File: src/rtl/lms_canceller.sv
// rtl/lms_canceller.sv - adaptive LMS hum canceller: TAPS-tap FIR then LMS update on one shared multiplier
// Optional feature macro: LMS_FREEZE_EN adds a freeze input that holds the weights.
module lms_canceller #(
  parameter int TAPS     = 8,
  parameter int MU_SHIFT = 10
) (
  input  logic               clk,
  input  logic               reset,
  input  logic               in_valid,
  input  logic signed [23:0] d_in,
  input  logic signed [23:0] ref_in,
`ifdef LMS_FREEZE_EN
  input  logic               freeze,
`endif
  output logic               in_ready,
  output logic signed [23:0] data_out,
  output logic               out_valid,
  output logic               overrun
);

  localparam int KW = (TAPS > 1) ? $clog2(TAPS) : 1;
  localparam logic [KW-1:0] K_LAST = KW'(TAPS - 1);
  localparam int UPD_SHIFT = 23 + MU_SHIFT;

  typedef enum logic [1:0] {IDLE, FILTER, ERR, UPDATE} state_t;

  state_t             state_q, state_d;
  logic [KW-1:0]      k_q, k_d;
  logic signed [23:0] x_q [TAPS];
  logic signed [23:0] x_d [TAPS];
  logic signed [23:0] w_q [TAPS];
  logic signed [23:0] w_d [TAPS];
  logic signed [53:0] acc_q, acc_d;
  logic signed [23:0] dlat_q, dlat_d;
  logic signed [23:0] e_q, e_d;
  logic signed [23:0] data_out_q, data_out_d;
  logic               out_valid_q, out_valid_d;
  logic               overrun_q, overrun_d;

  logic               frz;
  logic signed [23:0] mul_a;
  logic signed [23:0] x_k;
  logic signed [47:0] prod;
  logic signed [53:0] prod_x;
  logic signed [23:0] y_sat;
  logic signed [53:0] diff;
  logic signed [23:0] e_new;
  logic signed [53:0] w_sum;
  logic signed [23:0] w_new;

  function automatic logic signed [53:0] sx(input logic signed [23:0] v);
    return {{30{v[23]}}, v};
  endfunction

  function automatic logic signed [23:0] sat24(input logic signed [53:0] v);
    if (v > 54'sd8388607)
      return 24'sh7fffff;
    else if (v < -54'sd8388608)
      return 24'sh800000;
    else
      return v[23:0];
  endfunction

`ifdef LMS_FREEZE_EN
  assign frz = freeze;
`else
  assign frz = 1'b0;
`endif

  // The single multiplier sees w[k] while filtering and the error e while updating.
  assign x_k    = x_q[k_q];
  assign mul_a  = (state_q == UPDATE) ? e_q : w_q[k_q];
  assign prod   = mul_a * x_k;
  assign prod_x = {{6{prod[47]}}, prod};

  assign y_sat  = sat24(acc_q >>> 23);
  assign diff   = sx(dlat_q) - sx(y_sat);
  assign e_new  = sat24(diff);

  assign w_sum  = sx(w_q[k_q]) + (prod_x >>> UPD_SHIFT);
  assign w_new  = sat24(w_sum);

  always_comb begin
    state_d     = state_q;
    k_d         = k_q;
    x_d         = x_q;
    w_d         = w_q;
    acc_d       = acc_q;
    dlat_d      = dlat_q;
    e_d         = e_q;
    data_out_d  = data_out_q;
    out_valid_d = 1'b0;
    overrun_d   = overrun_q | (in_valid & (state_q != IDLE));
    case (state_q)
      IDLE: begin
        if (in_valid) begin
          x_d[0] = ref_in;
          for (int i = 1; i < TAPS; i++) x_d[i] = x_q[i-1];
          dlat_d  = d_in;
          acc_d   = '0;
          k_d     = '0;
          state_d = FILTER;
        end
      end
      FILTER: begin
        acc_d = acc_q + prod_x;
        k_d   = k_q + 1'b1;
        if (k_q == K_LAST) begin
          k_d     = '0;
          state_d = ERR;
        end
      end
      ERR: begin
        e_d         = e_new;
        data_out_d  = e_new;
        out_valid_d = 1'b1;
        k_d         = '0;
        state_d     = UPDATE;
      end
      UPDATE: begin
        if (!frz) w_d[k_q] = w_new;
        k_d = k_q + 1'b1;
        if (k_q == K_LAST) begin
          k_d     = '0;
          state_d = IDLE;
        end
      end
      default: state_d = IDLE;
    endcase
  end

  always_ff @(posedge clk) begin
    if (reset) begin
      state_q     <= IDLE;
      k_q         <= '0;
      x_q         <= '{default: '0};
      w_q         <= '{default: '0};
      acc_q       <= '0;
      dlat_q      <= '0;
      e_q         <= '0;
      data_out_q  <= '0;
      out_valid_q <= 1'b0;
      overrun_q   <= 1'b0;
    end else begin
      state_q     <= state_d;
      k_q         <= k_d;
      x_q         <= x_d;
      w_q         <= w_d;
      acc_q       <= acc_d;
      dlat_q      <= dlat_d;
      e_q         <= e_d;
      data_out_q  <= data_out_d;
      out_valid_q <= out_valid_d;
      overrun_q   <= overrun_d;
    end
  end

  assign in_ready  = (state_q == IDLE);
  assign data_out  = data_out_q;
  assign out_valid = out_valid_q;
  assign overrun   = overrun_q;

endmodule

File: config.mk
export PLATFORM = ihp-sg13g2
export DESIGN_NAME = lms_canceller
export DESIGN_NICKNAME = d
export VERILOG_FILES = /design/src/rtl/lms_canceller.sv
export SDC_FILE = /design/constraint.sdc
export NUM_CORES = 2
export LEC_CHECK = 0
export BUFFER_PORTS_ARGS = -buffer_cell sg13g2_buf_4
export CAP_MARGIN = 20
export CORE_MARGIN = 20
export CORE_UTILIZATION = 38
export CTS_CLUSTER_DIAMETER = 150
export DETAILED_ROUTE_END_ITERATION = 8
export GPL_ROUTABILITY_DRIVEN = 0
export SYNTH_ARGS = -nofsm -noshare
export SYNTH_HDL_FRONTEND = slang
export SYNTH_SLANG_ARGS = --single-unit
File: constraint.sdc
create_clock -name clk -period 16.8 [get_ports clk]
set_input_delay 3.36 -clock clk [delete_from_list [all_inputs] [get_ports clk]]
set_output_delay 3.36 -clock clk [all_outputs]
set_load 0.1 [all_outputs]
==> metrics.md <==
| Metric | Value |
|---|---|
| Yosys cell types | 43 |
| Hold-fix buffers, CTS | 0 |
| Max stage delay on crit path | about 450 ps |
| Dominant cells by area after synthesis | dfrbpq_1 (20%), xnor2_1 (11%), nand2_1 (10%) |
| #FFs+latches synth | 493 |
| CTS clock-pin slew for the worst setup and hold paths | around 30 ps |
| Synth top area share | 0.2044 |
| Final Setup Violations | 0 |
| Die area | between 300000 and 400000 µm² |
| Routed wire per std cell | approximately 31 µm |
| Fill cell count | 20.08k |
| Synth cell count leaders | nand2_1 (1700), a21oi_1 (949), xnor2_1 (907) |
| Min-Delay Path Class | reg2reg |
| Worst Max-Slew Pin Slew | 1216 ps |
| DRT iter0 DRCs | around 5.0k |
| Maxcap violations | 0 |
| Tap cells | 0 |
| Status | finished, violations left |
| Most frequent cell after synthesis | nand2_1 |
| Final period util | 0.6974 |
| Cells after Synth | 9627 |
| Synthesis Warnings | 1 |
| Routed vias | between 60k and 70k |
| Initial Util | 0.3843 |
| TritonRoute pass-1 iters | 5 |
| Required time of the critical path | 17020 ps |
| Startpoint Class | register |
| Global-route wire length before repair | 443000 µm |
| Vias in the first global route | just over 60k |
| N_diodes | 0 |
| Worst Clk Skew | slightly below 30 ps |
| Number of buffers added on ports | 77 |
| H-Tree Depth | 4 |
| Ys flop type | dfrbpq_1 |
| Largest net degree at the start of global routing | 17 |
| Final Max Tran Viols | 0 |
| Crit Path Max Fanout | 8 |
| TritonCTS Sinks | ~500 |
| Post-route minimum period | between 10000 and 15000 ps |
| Initial antenna violation count | 3 |
| Register area share after synthesis | 0.2044 |
| CP max-delay cell | o21ai_1 |
| CTS root buf | buf_16 |
| Hold Vio Cnt, Final | 0 |
| HPWL after DPL | ~250000 µm |
| Deepest clock path buffer count | 3 |
| RSZ-0062 raised after global routing | false |
| Detailed Route WL | between 200000 and 300000 µm |
| Slew HR | 0.5151 |
| Total CTS buffers | just over 80 |
| Post-CTS Setup Repair Bufs | 0 |
| Core area | 307600 µm² |
| Synthesized cell area | around 120000 µm² |
| Failing checks | max-fanout violations |
| Worst-Skew Late Latency | about 360 ps |
| Top cell type by total area after synthesis | dfrbpq_1 |
| Drt drc | 0 |
| Share of cells above drive strength 1 | 0.02592 |
| Leakage | around 12000 nW |
| CP most frequent cell | o21ai_1 |
| Row Count | around 150 |
| Syn Area/Cell | between 10 and 15 µm² |
| Number of routed nets with antenna violations | 0 |
| Worst vdd ir | about 0.0017 V |
| Grt total ovfl | 0 |
| Worst slack, placed | around 5300 ps |
| Setup TNS | 0 ps |
| Crit path arrival time | between 10000 and 15000 ps |
| Gr usage total | 0.1035 |
| Slack of the critical path | between 5000 and 6000 ps |
| Area Overhead vs Synth | -0.1002% |
| Die height | about 600 µm |
| Post-cts sizing count | 0 |
| Power per Cell Area | about 26 nW/µm² |
| Final core utilization | 0.3839 |
| Critical path capture point type | register |
| WS Path Type | reg2reg |
| Final Non-Filler Cells | approximately 9.7k |
| Drt via density | between 6 and 7 |
| CTS tree | done |
| Pins over their fanout limit | 1 |
| Fmax | roughly 85 MHz |
| DP Cell Count | 9600 |
| # nets final | between 9k and 10k |
| # IOs | between 70 and 80 |
| Chip Width | between 500 and 600 µm |
[registers in the layout, summed over array words and instances, names as in the netlist]
signal / flops
w_q: 192
x_q: 192
acc_q: 54
data_out: 24
dlat_q: 24
k_q: 3
state_q: 2
out_valid: 1
overrun: 1
[stage by stage]
stage / power [W] / area [µm²] / hold slack, ps
2_1_floorplan: 0.001899 / 121800 / 273.2
3_3_place_gp: 0.001948 / 114300 / 284.5
3_5_place_dp: 0.001953 / 114300 / 289.2
4_1_cts: 0.003062 / 118100 / 269.1
5_1_grt: 0.003146 / 118100 / 238.0
6_report: 0.003070 / 118100 / 293.0
[worst paths after layout]
check / cells after the start / slack, ps / endpoint / from
max: 51 / 5080 / w_q[130] / k_q[2]
min: 2 / 290 / x_q[29] / x_q[53]
max reg2reg: 51 / 5080 / w_q[130] / k_q[2]
min reg2reg: 2 / 290 / x_q[29] / x_q[53]
[layout make-up]
cell class,instances,area (µm²),area share
Inverter,185,1020,0.008636
Clock buffer,84,3810,0.03227
Clock inverter,1,7.258,0.00006147
Tie cell,493,3578,0.03030
Timing Repair Buffer,779,6213,0.05262
Sequential cell,493,24150,0.2046
Multi-Input combinational cell,7650,79290,0.6716
[where the power goes]
group | internal (W) | switching (W)
combinational | 0.000117 | 0.000217
sequential | 0.00160 | 0.00000839
clock | 0.000727 | 0.000385
[kinds of logic (layout without fill, tap and decap cells)]
kind of cell | Yosys count | count (layout) | share of synthesized area
muxes | 259 | 259 | 0.05214
buffers and inverters | 1483 | 1049 | 0.1247
other | 1 | 493 | 0.00006141
DFF | 493 | 493 | 0.2044
AOI/OAI and AO/OA | 2470 | 2470 | 0.2111
xor gates and xnor gates | 1172 | 1172 | 0.1439
and+or+nand+nor | 3749 | 3749 | 0.2637
[worst max-delay path, delay by kind of cell (launching register included)]
family | cells | cell delay [ps]
and+or+nand+nor | 12 | 1920
DFF | 1 | 370
muxes | 1 | 400
AOI/OAI and AO/OA | 27 | 5560
buffers and inverters | 6 | 2120
xor gates and xnor gates | 5 | 1150
[routing by layer]
metal | vias to the layer above | wire (µm) | track usage
Metal5 | - | 1127 | 0.0003179
Metal4 | 113 | 25990 | 0.01111
Metal3 | 3183 | 134300 | 0.1698
Metal2 | 30650 | 137400 | 0.2397
Metal1 | 32300 | - | -
[layout by cell type (no fill, tap or decap), types with 180 or more instances in the layout]
cell      netlist  routed
inv_1         180     180
xnor2_1       907     907
buf_1         691     702
tiehi           1     493
a21oi_1       949     949
o21ai_1       836     836
nor2_1        707     707
nand3_1       216     216
a21o_1        248     248
a22oi_1       201     201
a221oi_1      201     201
xor2_1        265     265
dfrbpq_1      493     493
and2_1        195     195
nand2_1      1700    1700
Power figures use the tool's default switching activity.
